<file path="src/rtl/wb_mem_master.sv">
// Pipelined Wishbone initiator for single load/store requests.
// Places byte lanes, extends loads, rejects misalignment, times out.
module wb_mem_master #(
  parameter int TIMEOUT_CYCLES = 255
) (
  input  logic        i_clk,
  input  logic        i_reset,
  input  logic        i_req_valid,
  output logic        o_req_ready,
  input  logic [63:0] i_req_addr,
  input  logic        i_req_we,
  input  logic [1:0]  i_req_size,
  input  logic        i_req_signed,
  input  logic [63:0] i_req_wdata,
  output logic        o_rsp_valid,
  output logic [63:0] o_rsp_rdata,
  output logic        o_rsp_err,
  output logic [63:0] o_wb_adr,
  output logic [63:0] o_wb_dat,
  input  logic [63:0] i_wb_dat,
  output logic        o_wb_we,
  output logic [7:0]  o_wb_sel,
  output logic        o_wb_stb,
  output logic        o_wb_cyc,
  input  logic        i_wb_ack,
  input  logic        i_wb_stall
);

  typedef enum logic [2:0] {
    S_IDLE,
    S_STB,
    S_WAIT,
    S_RESP,
    S_ERR
  } state_t;

  localparam logic [15:0] TO_LAST = 16'(TIMEOUT_CYCLES - 1);

  state_t      state_q, state_d;
  logic [15:0] cnt_q, cnt_d;
  logic [2:0]  off_q, off_d;
  logic [1:0]  size_q, size_d;
  logic        sgn_q, sgn_d;

  logic        cyc_d, stb_d, we_d;
  logic [7:0]  sel_d;
  logic [63:0] adr_d, dat_d;
  logic        rsp_valid_d, rsp_err_d;
  logic [63:0] rdata_d;

  logic        stall;
  logic        expired;
  logic [63:0] load_data;

  function automatic logic misaligned(
    input logic [2:0] a,
    input logic [1:0] sz
  );
    logic m;
    unique case (sz)
      2'd0:    m = 1'b0;
      2'd1:    m = a[0];
      2'd2:    m = |a[1:0];
      default: m = |a[2:0];
    endcase
    return m;
  endfunction

  function automatic logic [7:0] lane_sel(
    input logic [2:0] off,
    input logic [1:0] sz
  );
    logic [7:0] s;
    unique case (sz)
      2'd0:    s = 8'h01 << off;
      2'd1:    s = 8'h03 << off;
      2'd2:    s = 8'h0F << off;
      default: s = 8'hFF;
    endcase
    return s;
  endfunction

  function automatic logic [63:0] extend(
    input logic [63:0] d,
    input logic [2:0]  off,
    input logic [1:0]  sz,
    input logic        sg
  );
    logic [63:0] r;
    logic [63:0] x;
    r = d >> {off, 3'b000};
    unique case (sz)
      2'd0:    x = {{56{sg & r[7]}}, r[7:0]};
      2'd1:    x = {{48{sg & r[15]}}, r[15:0]};
      2'd2:    x = {{32{sg & r[31]}}, r[31:0]};
      default: x = r;
    endcase
    return x;
  endfunction

  assign o_req_ready = (state_q == S_IDLE);
  assign stall       = (i_wb_stall == 1'b1);
  assign expired     = (cnt_q == TO_LAST);
  assign load_data   = extend(i_wb_dat, off_q, size_q, sgn_q);

  // State, bus and response registers.
  always_ff @(posedge i_clk) begin
    if (i_reset) begin
      state_q     <= S_IDLE;
      cnt_q       <= '0;
      off_q       <= '0;
      size_q      <= '0;
      sgn_q       <= 1'b0;
      o_wb_cyc    <= 1'b0;
      o_wb_stb    <= 1'b0;
      o_wb_we     <= 1'b0;
      o_wb_sel    <= '0;
      o_wb_adr    <= '0;
      o_wb_dat    <= '0;
      o_rsp_valid <= 1'b0;
      o_rsp_err   <= 1'b0;
      o_rsp_rdata <= '0;
    end else begin
      state_q     <= state_d;
      cnt_q       <= cnt_d;
      off_q       <= off_d;
      size_q      <= size_d;
      sgn_q       <= sgn_d;
      o_wb_cyc    <= cyc_d;
      o_wb_stb    <= stb_d;
      o_wb_we     <= we_d;
      o_wb_sel    <= sel_d;
      o_wb_adr    <= adr_d;
      o_wb_dat    <= dat_d;
      o_rsp_valid <= rsp_valid_d;
      o_rsp_err   <= rsp_err_d;
      o_rsp_rdata <= rdata_d;
    end
  end

  // Next-state, bus control and response generation.
  always_comb begin
    state_d     = state_q;
    cnt_d       = o_wb_cyc ? cnt_q + 16'd1 : cnt_q;
    off_d       = off_q;
    size_d      = size_q;
    sgn_d       = sgn_q;
    cyc_d       = o_wb_cyc;
    stb_d       = o_wb_stb;
    we_d        = o_wb_we;
    sel_d       = o_wb_sel;
    adr_d       = o_wb_adr;
    dat_d       = o_wb_dat;
    rsp_valid_d = 1'b0;
    rsp_err_d   = 1'b0;
    rdata_d     = '0;

    unique case (state_q)
      S_IDLE: begin
        if (i_req_valid) begin
          cnt_d = '0;
          if (misaligned(i_req_addr[2:0], i_req_size)) begin
            state_d     = S_ERR;
            rsp_valid_d = 1'b1;
            rsp_err_d   = 1'b1;
          end else begin
            state_d = S_STB;
            cyc_d   = 1'b1;
            stb_d   = 1'b1;
            we_d    = i_req_we;
            sel_d   = lane_sel(i_req_addr[2:0], i_req_size);
            adr_d   = {i_req_addr[63:3], 3'b000};
            dat_d   = i_req_wdata << {i_req_addr[2:0], 3'b000};
            off_d   = i_req_addr[2:0];
            size_d  = i_req_size;
            sgn_d   = i_req_signed;
          end
        end
      end

      S_STB: begin
        if (!stall && i_wb_ack) begin
          state_d     = S_RESP;
          cyc_d       = 1'b0;
          stb_d       = 1'b0;
          rsp_valid_d = 1'b1;
          rdata_d     = o_wb_we ? 64'd0 : load_data;
        end else if (expired) begin
          state_d     = S_RESP;
          cyc_d       = 1'b0;
          stb_d       = 1'b0;
          rsp_valid_d = 1'b1;
          rsp_err_d   = 1'b1;
        end else if (!stall) begin
          state_d = S_WAIT;
          stb_d   = 1'b0;
        end
      end

      S_WAIT: begin
        if (i_wb_ack) begin
          state_d     = S_RESP;
          cyc_d       = 1'b0;
          rsp_valid_d = 1'b1;
          rdata_d     = o_wb_we ? 64'd0 : load_data;
        end else if (expired) begin
          state_d     = S_RESP;
          cyc_d       = 1'b0;
          rsp_valid_d = 1'b1;
          rsp_err_d   = 1'b1;
        end
      end

      S_RESP:  state_d = S_IDLE;
      S_ERR:   state_d = S_IDLE;
      default: state_d = S_IDLE;
    endcase
  end

endmodule
</file>
<file path="config.mk">
export PLATFORM = ihp-sg13g2
export DESIGN_NAME = wb_mem_master
export DESIGN_NICKNAME = d
export VERILOG_FILES = /design/src/rtl/wb_mem_master.sv
export SDC_FILE = /design/constraint.sdc
export NUM_CORES = 1
export LEC_CHECK = 0
export ABC_AREA = 1
export BUFFER_PORTS_ARGS = -buffer_cell sg13g2_buf_4
export CAP_MARGIN = 25
export CORE_ASPECT_RATIO = 1.4
export CORE_MARGIN = 24
export CORE_UTILIZATION = 54
export DETAILED_ROUTE_END_ITERATION = 8
export HOLD_SLACK_MARGIN = 0.1
export PLACE_DENSITY = 0.83
export SYNTH_ARGS = -nofsm -noshare
export SYNTH_HDL_FRONTEND = slang
export SYNTH_SLANG_ARGS = --single-unit
</file>
<file path="constraint.sdc">
create_clock -name i_clk -period 1.4 [get_ports i_clk]
set_input_delay 0.28 -clock i_clk [delete_from_list [all_inputs] [get_ports i_clk]]
set_output_delay 0.28 -clock i_clk [all_outputs]
set_load 0.01 [all_outputs]
</file>
### Word level (Yosys, flattened, before mapping)

Cells that the tools add are included.
W data, S select, Z words.

* register bits: 227
* bits of input ports: 201
* output and inout port bits: 206
* word-level logic and storage cells: 87

* add/sub/neg operators: 1
* equality and inequality tests: 11
* shift operators: 5
* multiplexer cells: 39
* bitwise logic cells: 4
* reduce and logical (&&, ||, !) cells: 13

Operator list (number)
* $mux W64: 3
* $pmux W64 S3: 1
* $pmux W64 S2: 1
* $shl A64 B6 Y64: 1
* $shr A64 B6 Y64: 1
* $mux W16: 3
* $pmux W8 S3: 1
* $mux W3: 7
* $mux W1: 17
* $add A16 B1 Y16 const B: 1
* $eq A16 B8 Y1 const B: 1
* $pmux W1 S3: 4
* $pmux W3 S3: 1
* $reduce_and A3 Y1: 3
* $shl A1 B3 Y8 const A: 1
* $shl A2 B3 Y8 const A: 1
* $shl A4 B3 Y8 const A: 1
* $eq A2 B1 Y1 const B: 2
* $eq A2 B2 Y1 const B: 2
* $logic_not A2 Y1: 2
* $ne A2 B2 Y1 const B: 2
* $ne A4 B4 Y1 const B: 1
* $reduce_and A4 Y1: 1
* $and A1 B1 Y1: 3
* other kinds (12): 12

### Logic depth before layout (Yosys ltp)

Gate-level depths: netlist of the first run.

* depth after elaboration: 7
* mapped depth: 12
* depth with buffers taken out: 10

### Least setup slack after synthesis of the first run

Ideal clock, no wire load.

* path type: input to register
* start point: in i_req_addr[1]
* end point: reg off_q[1]
* library setup time: 0.129 ns
* arrival time: 1.119 ns
* required time: 1.271 ns
* slack: 0.153 ns
* stages on the path: 11
* buffers on the path: 5
* path through: buf_2 > nor2_2 > nand2_1 > nand2_1 > nand3_1 > buf_2 > buf_8 > buf_8 > buf_8 > o21ai_1 > a21oi_1

* longest elaborated chain between the ends: 6
* elaborated cells on any way between the ends: 7
* those cells by class: mux: 3; bitwise: 1; reduce/logical: 3

RTL lines
* start: declaration: line 10 `input logic [63:0] i_req_addr,`
* $reduce_or A3 Y1 / $reduce_or A2 Y1 (equally long branches): line 64, 63
* $pmux W1 S3: line 60 `unique case (sz)`
* $mux W1: line 160 `if (i_req_valid) begin`
* $mux W1: line 158 `unique case (state_q)`
* $not A1 Y1 (no line)
* $reduce_and A3 Y1 (no line)
* end signal: assignment: line 111 `off_q <= '0;`
* end signal: assignment: line 126 `off_q <= off_d;`
* end: declaration: line 41 `logic [2:0] off_q, off_d;`

Several ways; a longest one is shown, not always the timed one. The select of a mux whose other input is x is not followed.
A chain may end at the register's enable or synchronous reset.

### Final worst setup path of the first run

* start point: reg off_q[0]
* end point: reg o_rsp_rdata[24]

* longest elaborated chain between the ends: 6
* elaborated cells on any way between the ends: 8
* those cells by class: shift: 1; mux: 5; bitwise: 2

RTL lines
* $shr A64 B6 Y64 *: line 91 `r = d >> {off, 3'b000};`
* $and A1 B1 Y1 (on tied branches): line 94, 93
* $pmux W64 S3 *: line 92 `unique case (sz)`
* $mux W64 *: line 187, 205
* $mux W64 (on tied branches): line 201, 182
* $pmux W64 S2 *: line 158
* end signal: assignment: line 137 `o_rsp_rdata <= rdata_d;`
* end: declaration: line 16 `output logic [63:0] o_rsp_rdata,`

Every way passes the cells marked *; elsewhere a longest branch is shown, timed or not.

==> results of run 1 <==
final timing paths:
path	from	end	slack, ps
worst min register to register	o_wb_adr[16]	o_wb_adr[16]	290
worst min-delay path	i_req_addr[19]	o_wb_adr[19]	190
worst max-delay path	off_q[0]	o_rsp_rdata[24]	60
worst max register to register	off_q[0]	o_rsp_rdata[24]	60
sequential cells by signal, indices dropped and copies added (netlist names):
signal / count
o_rsp_valid: 1
o_rsp_rdata: 64
o_wb_stb: 1
o_wb_sel: 8
o_wb_dat: 64
off_q: 3
sgn_q: 1
size_q: 2
state_q: 3
o_wb_we: 1
o_wb_cyc: 1
o_wb_adr: 61
cnt_q: 16
o_rsp_err: 1
kinds of logic after synthesis:
group,Yosys count,synth area share
buffers and inverters,315,0.105
AND/OR/NAND/NOR,538,0.189
other,2,0.000623
AO/OA/AOI/OAI,532,0.216
multiplexers,15,0.0117
XOR/XNOR,1,0.000623
flip-flops,227,0.477
where the power goes:
group          internal [mW]  total [mW]  switching [mW]
clock network           3.89        5.85            1.96
logic                   2.52        5.58            3.06
registers               10.0        10.4           0.399
final cells by class:
| cell class | count | share of cell area |
|---|---|---|
| clock buffer | 42 | 0.0507 |
| inverter | 187 | 0.0310 |
| multi-input combinational | 1086 | 0.289 |
| sequential | 227 | 0.330 |
| tie | 230 | 0.0495 |
| timing repair buffer | 669 | 0.250 |
worst max-delay path, cell delays in order (launching register included):
cell      delay [ps]
dfrbpq_2         210
buf_2            140
buf_2            140
buf_2            120
mux2_1           190
nand2_1           50
nand3_1          110
a21oi_1          190
nor2_2            70
layout by cell type (no fill, tap or decap), types with 8 or more instances in the layout:
| master | n |
|---|---|
| nand2b_1 | 35 |
| a22oi_1 | 26 |
| inv_1 | 180 |
| nor2b_1 | 15 |
| nor3_1 | 45 |
| nor2_2 | 22 |
| a221oi_1 | 8 |
| nand2_2 | 9 |
| buf_1 | 172 |
| a21oi_2 | 21 |
| buf_8 | 28 |
| dfrbpq_1 | 224 |
| mux2_1 | 15 |
| nand2_1 | 178 |
| buf_2 | 52 |
| a21oi_1 | 255 |
| o21ai_1 | 220 |
| tiehi | 227 |
| nand3_1 | 67 |
| buf_4 | 424 |
| buf_16 | 35 |
| nor2_1 | 150 |
Yosys cell counts, types with 4 or more instances:
library cell  number  area share
a21oi_1          256        0.10
a21oi_2           20       0.012
a221oi_1           8      0.0050
a22oi_1           26       0.012
buf_1             70       0.022
buf_2             22      0.0086
buf_4             18       0.011
buf_8             18       0.018
dfrbpq_1         227        0.48
inv_1            180       0.042
inv_4              4      0.0019
mux2_1            15       0.012
nand2_1          178       0.055
nand2_2            9      0.0042
nand2b_1          35       0.014
nand3_1           67       0.026
nor2_1           152       0.047
nor2_2            20      0.0093
nor2b_1           15      0.0058
nor3_1            46       0.018
nor3_2             5      0.0035
o21ai_1          220       0.086
per-layer routing:
metal	vias up	track usage	share of wire
Metal4	10	0.0127	0.087
Metal2	6511	0.362	0.51
Metal3	804	0.195	0.40
Metal1	6964	-	-
Metal5	-	0	0.00098
repair_timing:
item	4_1_cts	5_1_grt
endpoints found under the setup margin	6	93
setup buffers	0	2
resized for setup	1	27
pin swaps	0	4
==> results_dict.tcl, run 1 <==
set metrics [dict create \
    grt_pass1_wl_mm 102 \
    clock_latency_ps 290 \
    layout-area-overhead-vs-synth_pct 44.7 \
    netlist_instances 1630 \
    rsz0062_at_grt "yes" \
    final_area_um2 33700 \
    multi_input_area_um2 9750 \
    final_cell_count_no_fill 2441 \
    worst_pin_slew_ps 290 \
    max_slew_margin 0.884 \
    cts_root_buffer "buf_8" \
    wl_metal2_mm 35.7 \
    vias 14289 \
    fin_ws_ps 60.7 \
    fin_tns_setup_ps 0 \
    hpwl_mm 59.9 \
    min_path_cells 3 \
    ys_seq_elements 227 \
    crit_path_start_kind "register" \
    synth_seq_area_share 0.477 \
    drc_errors 0 \
    overflow 0 \
    avgSynthCellArea_um2 14.3 \
    start_util 0.550 \
    place_inst 2397 \
    core_um2 42400 \
    ys.flop_type "dfrbpq_1" \
    leakage_nw 824 \
    place.gp.congestion 0.619 \
    row_count 64 \
    drt-wirelength-per-cell_um 28.8 \
    wl_metal4_mm 6.14 \
    wl_mm 70.3 \
    cp_max_fo 8 \
    drt_iter0_drc 1543 \
    max_cap_violations 0 \
    end_kind "register" \
    fin_crit_ps 1340 \
    hp-class "in2reg" \
    fill_cells 1783 \
    crit_required_ps 1570 \
    vdd_drop_max_uv 9810 \
    clkSinkCount 227 \
    port_buffers 403 \
    ant_nets 0 \
    finClkSkew_ps 7.46 \
    h-tree-depth 3 \
    holdWs_ps 189 \
    finalCritPeriodShare 0.957 \
    total_power_mw 21.9 \
    synthesis.area_um2 23300 \
    via_per_inst 5.85 \
    die_w_um 224 \
    fin_util 0.795 \
    clock.fmax_mhz 747 \
    die_h_um 294 \
    yosysWarnings 1 \
    grt_max_degree 9 \
    grt_pass1_vias 13663 \
    insertedDiodeCount 0 \
    cts_tree "done" \
    synth_cell_types 33 \
    cts_hold_buffers 0 \
    reg2regPathDepth 8 \
    drv_fanout 0 \
    antenna_found_initial 0 \
    post-place-ws_ps -139 \
    worst_ep_arrival_time_ps 1510 \
    status "finished, final reports clean" \
    fin_nets 2640 \
    clk_path_buf_depth 3 \
    seqCellArea_um2 11100 \
    placed_area_um2 31900 \
    io_pins 407 \
    hold_viol 0 \
    clk_pin_slew_ps 30 \
    slew_viol_final 0 \
    dr.pass1.iters 5 \
    dieArea_um2 65700 \
    critPathKind "reg2reg" \
    n_tap_cell 0 \
    cts_made_buffers 38 \
    drive_above_1_share 0.249 \
    grt_use_total 0.137 \
    route.metal3.wl_mm 28.4 \
    power_per_cell_area_nw_per_um2 649 \
    setup_viol 0 \
]
No activity file was read; power rests on OpenSTA's default activity.
==> run 2, diff against run 1 <==
--- a/config.mk
+++ b/config.mk
@@ -8,12 +8,12 @@
 export ABC_AREA = 1
 export BUFFER_PORTS_ARGS = -buffer_cell sg13g2_buf_4
 export CAP_MARGIN = 25
-export CORE_ASPECT_RATIO = 1.4
 export CORE_MARGIN = 24
-export CORE_UTILIZATION = 54
+export CORE_UTILIZATION = 30
+export CTS_BUF_LIST = sg13g2_buf_16
 export DETAILED_ROUTE_END_ITERATION = 8
 export HOLD_SLACK_MARGIN = 0.1
-export PLACE_DENSITY = 0.83
+export PLACE_DENSITY = 0.51
 export SYNTH_ARGS = -nofsm -noshare
 export SYNTH_HDL_FRONTEND = slang
 export SYNTH_SLANG_ARGS = --single-unit
==> run 2 against run 1 <==
Cell area is 2.8% higher. Clock power is 12% higher. Count of clock-buffer cells in the layout stayed put. Maximum frequency is 0.89% lower. Final cell count is 1.9% higher. Combinational power is 6.8% higher. Register-to-register slack hardly changed. Die area is 63% higher. Via count is 5.8% lower. Critical path depth is 3 higher. Largest cell class unchanged. Largest power group unchanged. Highest routed layer unchanged.
==> results_dict.tcl, run 2 (synthesis gave the netlist of run 1 again) <==
set metrics [dict create \
    h-tree-depth 3 \
    hp-class "in2reg" \
    slew_viol_final 0 \
    finalCritPeriodShare 0.965 \
    dieArea_um2 107000 \
    fin_tns_setup_ps 0 \
    r2r_slack_ps 50 \
    min_path_cells 2 \
    hold_end "state_q[2]" \
    cp_max_fo 8 \
    rsz0062_at_grt "yes" \
    drv_fanout 0 \
    via_per_inst 5.41 \
    worst_ep_arrival_time_ps 1490 \
    drc_errors 0 \
    die_h_um 327 \
    clk_path_buf_depth 3 \
    power_per_cell_area_nw_per_um2 661 \
    clock.fmax_mhz 740 \
    row_count 73 \
    vdd_drop_max_uv 16400 \
    clk_pin_slew_ps 30 \
    leakage_nw 2870 \
    final_area_um2 34700 \
    hold_viol 0 \
    setup_viol 0 \
    final_common_cell "buf_4" \
    io_pins 407 \
    drt_iter0_drc 721 \
    layout-area-overhead-vs-synth_pct 48.8 \
    wl_mm 74.7 \
    worst_pin_slew_ps 334 \
    grt_max_degree 9 \
    cts_made_buffers 38 \
    reg.largest.list "o_rsp_rdata (64), o_wb_dat (64), o_wb_adr (61)" \
    critPathKind "reg2reg" \
    drive_above_1_share 0.260 \
    crit_path_start_kind "register" \
    hpwl_mm 64.1 \
    placed_area_um2 32500 \
    fin_crit_ps 1350 \
    rr_endpoint "o_rsp_rdata[11]" \
    overflow 0 \
    cts_tree "done" \
    clkSinkCount 227 \
    place.gp.congestion 0.589 \
    vias 13465 \
    n_tap_cell 0 \
    insertedDiodeCount 0 \
    core_um2 76800 \
    crit_required_ps 1530 \
    dr.pass1.iters 5 \
    layout_common_cells "buf_4, a21oi_1, tiehi" \
    grt_pass1_wl_mm 107 \
    reg2regPathDepth 11 \
    port_buffers 403 \
    end_kind "register" \
    cts_root_buffer "buf_16" \
    status "finished, final reports clean" \
    max_slew_margin 0.867 \
    fin_nets 2687 \
    ant_nets 0 \
    antenna_found_initial 0 \
    hp-start "i_reset" \
    die_w_um 327 \
    grt_pass1_vias 13972 \
    clock_latency_ps 270 \
    drt-wirelength-per-cell_um 30.0 \
    grt_use_total 0.0898 \
    start_util 0.303 \
    finClkSkew_ps 9.55 \
    worstReg2RegStart "off_q[0]" \
    max_cap_violations 0 \
]
[run 2: worst max path at each step]
| stage | startpoint | to |
|---|---|---|
| 5_1_grt | state_q[1] | o_wb_adr[26] |
| 6_report | off_q[0] | o_rsp_rdata[11] |
| 2_1_floorplan | i_req_addr[1] | off_q[1] |
| 3_3_place_gp | i_req_addr[0] | o_wb_dat[24] |
| 4_1_cts | state_q[2] | o_wb_adr[35] |
| 3_5_place_dp | off_q[0] | o_rsp_rdata[33] |
[run 2: metrics by stage]
step	util	hold WS [ps]	total power [mW]	setup WS [ps]	instances
after CTS	0.448	164	22.9	4.32	2482
after detailed placement	0.423	281	16.3	-128	2435
after global routing	0.451	164	24.0	-32.7	2488
final	0.451	209	22.9	48.7	2488
after global placement	0.422	279	16.2	-31.3	2433
after floorplan	-	280	13.2	153	1858
[run 2: worst max-delay path, cell delays in order, from the launching register on]
cell and delay (ps):
dfrbpq_2 200, buf_2 130, buf_8 100, buf_8 80
buf_1 90, o21ai_1 110, buf_1 90, nand2_1 30
o21ai_1 50, nand2_1 40, nand3_1 180, a21oi_1 100
[run 2: timing repair]
item / 4_1_cts / 5_1_grt
hold endpoints to repair: 0 / 0
hold buffers: 0 / 0
endpoints found under the setup margin: 78 / 162
pin swaps: 3 / 15
setup buffers: 5 / 8
resized for setup: 3 / 45
[run 2: power breakdown]
group | internal, mW | switching [mW] | total (mW)
clock network | 4.36 | 2.17 | 6.54
registers | 10.0 | 0.368 | 10.4
logic | 2.82 | 3.14 | 5.96
[run 2: final cells by class]
| cell class | count | area (um2) |
|---|---|---|
| multi-input cells | 1086 | 9790 |
| clock buffers | 42 | 1910 |
| flip-flops and latches | 227 | 11100 |
| repair buffers | 716 | 9110 |
| inverters | 187 | 1050 |
| fillers | 4760 | 42200 |
| tie cells | 230 | 1670 |
[run 2: routing by layer]
metal   vias to the layer above  routed length [um]  global-route usage
Metal1                     7051                   -                   -
Metal2                     6115               38500               0.215
Metal3                      297               34000               0.149
Metal4                        2                2230             0.00119
Metal5                        -                   1                   0
==> run 3, diff against run 2 <==
==> constraint.sdc (replaced) <==
create_clock -name i_clk -period 1.65 [get_ports i_clk]
set_input_delay 0.33 -clock i_clk [delete_from_list [all_inputs] [get_ports i_clk]]
set_output_delay 0.33 -clock i_clk [all_outputs]
set_load 0.01 [all_outputs]
==> run 3 against run 2 <==
Clock skew shrank 4.5 ps. Count of clock-buffer cells in the layout stayed put. Wire length decreased by 1.0%. Final cell count shrank 3.6%. Setup slack gained 59 ps. Sequential share of layout area increased by 1.5 points. Die area unchanged. Via count shrank 1.8%. Cell area down 4.4%. Utilization is 2.0 points lower.
==> results_dict.tcl, run 3 (synthesis gave the netlist of run 1 again) <==
set metrics [dict create \
    drv_fanout 0 \
    grt_use_total 0.0886 \
    drt-wirelength-per-cell_um 30.8 \
    row_count 73 \
    n_tap_cell 0 \
    power_per_cell_area_nw_per_um2 567 \
    clock_latency_ps 260 \
    critPathTopFamily "buffers and inverters" \
    cts_root_buffer "buf_16" \
    hpwl_mm 64.0 \
    worst-path-stages 8 \
    grt_pass1_wl_mm 105 \
    drive_above_1_share 0.226 \
    min_path_cells 2 \
    clock.fmax_mhz 648 \
    worst_pin_slew_ps 329 \
    cts_made_buffers 38 \
    vdd_drop_max_uv 12600 \
    hp-class "in2reg" \
    worst_ep_arrival_time_ps 1680 \
    max_cap_violations 0 \
    reg2regPathDepth 8 \
    status "finished, final reports clean" \
    clk_pin_slew_ps 30 \
    clkSinkCount 227 \
    core_um2 76800 \
    leakage_nw 2940 \
    h-tree-depth 3 \
    final_common_cell "buf_4" \
    drc_errors 0 \
    crit_path_start_kind "register" \
    clk_path_buf_depth 3 \
    crit_chain "buf_1, buf_1, buf_1, mux2_1, a21oi_1, nand2_1, nand3_1, a21oi_1" \
    end_kind "register" \
    antenna_found_initial 0 \
    insertedDiodeCount 0 \
    grt_pass1_vias 13613 \
    hold_viol 0 \
    layout-area-overhead-vs-synth_pct 42.2 \
    ant_nets 0 \
    overflow 0 \
    wl_mm 74.0 \
    io_pins 407 \
    die_h_um 327 \
    drt_iter0_drc 753 \
    fin_crit_ps 1540 \
    slew_viol_final 0 \
    reg.largest.list "o_rsp_rdata (64), o_wb_dat (64), o_wb_adr (61)" \
    port_buffers 403 \
    cts_tree "done" \
    cts_post_setup_buffers_inserted 0 \
    place.gp.congestion 0.592 \
    layout_common_cells "buf_4, a21oi_1, dfrbpq_1, tiehi, o21ai_1" \
    cp_max_fo 7 \
    worst_path_max_delay_cell "dfrbpq_1" \
    fin_util 0.431 \
    setup_viol 0 \
    finalCritPeriodShare 0.935 \
    via_per_inst 5.51 \
    cts_hold_buffers 0 \
    start_util 0.303 \
    path_buf_inv 3 \
    dieArea_um2 107000 \
    cts.repair.resized 0 \
    rsz0062_at_grt "no" \
    path_common_cell "buf_1" \
    fin_nets 2597 \
    die_w_um 327 \
    vias 13218 \
    finClkSkew_ps 5.07 \
    fin_tns_setup_ps 0 \
    max_slew_margin 0.869 \
    dr.pass1.iters 5 \
    critPathKind "reg2reg" \
    max_stage_delay_ps 240 \
    crit_required_ps 1780 \
    grt_max_degree 9 \
]
-- run 3: cell count changes in the layout (fill, tap and decap cells not counted), sizes merged --
cell  change
buf      -90
-- run 3: report_power, final --
| part | internal, mW | total (mW) | switching [mW] |
|---|---|---|---|
| registers | 8.51 | 8.84 | 0.328 |
| clock network | 3.70 | 5.52 | 1.82 |
| logic | 1.92 | 4.44 | 2.52 |
| total | 14.1 | 18.8 | 4.67 |
-- run 3: worst paths after layout --
path / start / end / slack, ps
max reg2reg: off_q[0] / o_rsp_rdata[9] / 110
min: i_reset / state_q[2] / 260
min reg2reg: o_wb_adr[11] / o_wb_adr[11] / 290
max: off_q[0] / o_rsp_rdata[9] / 110
-- run 3: area by class of cell --
class	count	area, um2
multi-input combinational	1086	9730
inverter	187	1050
sequential	227	11100
clock buffer	42	1910
tie	230	1670
timing repair buffer	626	7660
fill	4826	43700
-- run 3: per-layer routing --
metal / global-route usage / vias to the layer above / wire length, um
Metal1: - / 6886 / -
Metal2: 0.216 / 6058 / 38400
Metal3: 0.144 / 274 / 33400
Metal4: 0.00143 / 0 / 2160
Metal5: 0 / - / 0
-- run 3: stage by stage --
| step | power, mW | hold slack, ps | instance area (um2) | std cells | worst slack, ps |
|---|---|---|---|---|---|
| 4_1_cts | 18.9 | 216 | 33100 | 2398 | 123 |
| 6_report | 18.8 | 260 | 33100 | 2398 | 108 |
| 3_5_place_dp | 13.3 | 282 | 31200 | 2356 | 51.5 |
| 2_1_floorplan | 11.2 | 280 | 25000 | 1858 | 353 |
| 5_1_grt | 19.6 | 223 | 33100 | 2398 | 0.245 |
| 3_3_place_gp | 13.3 | 278 | 31200 | 2356 | 64.6 |
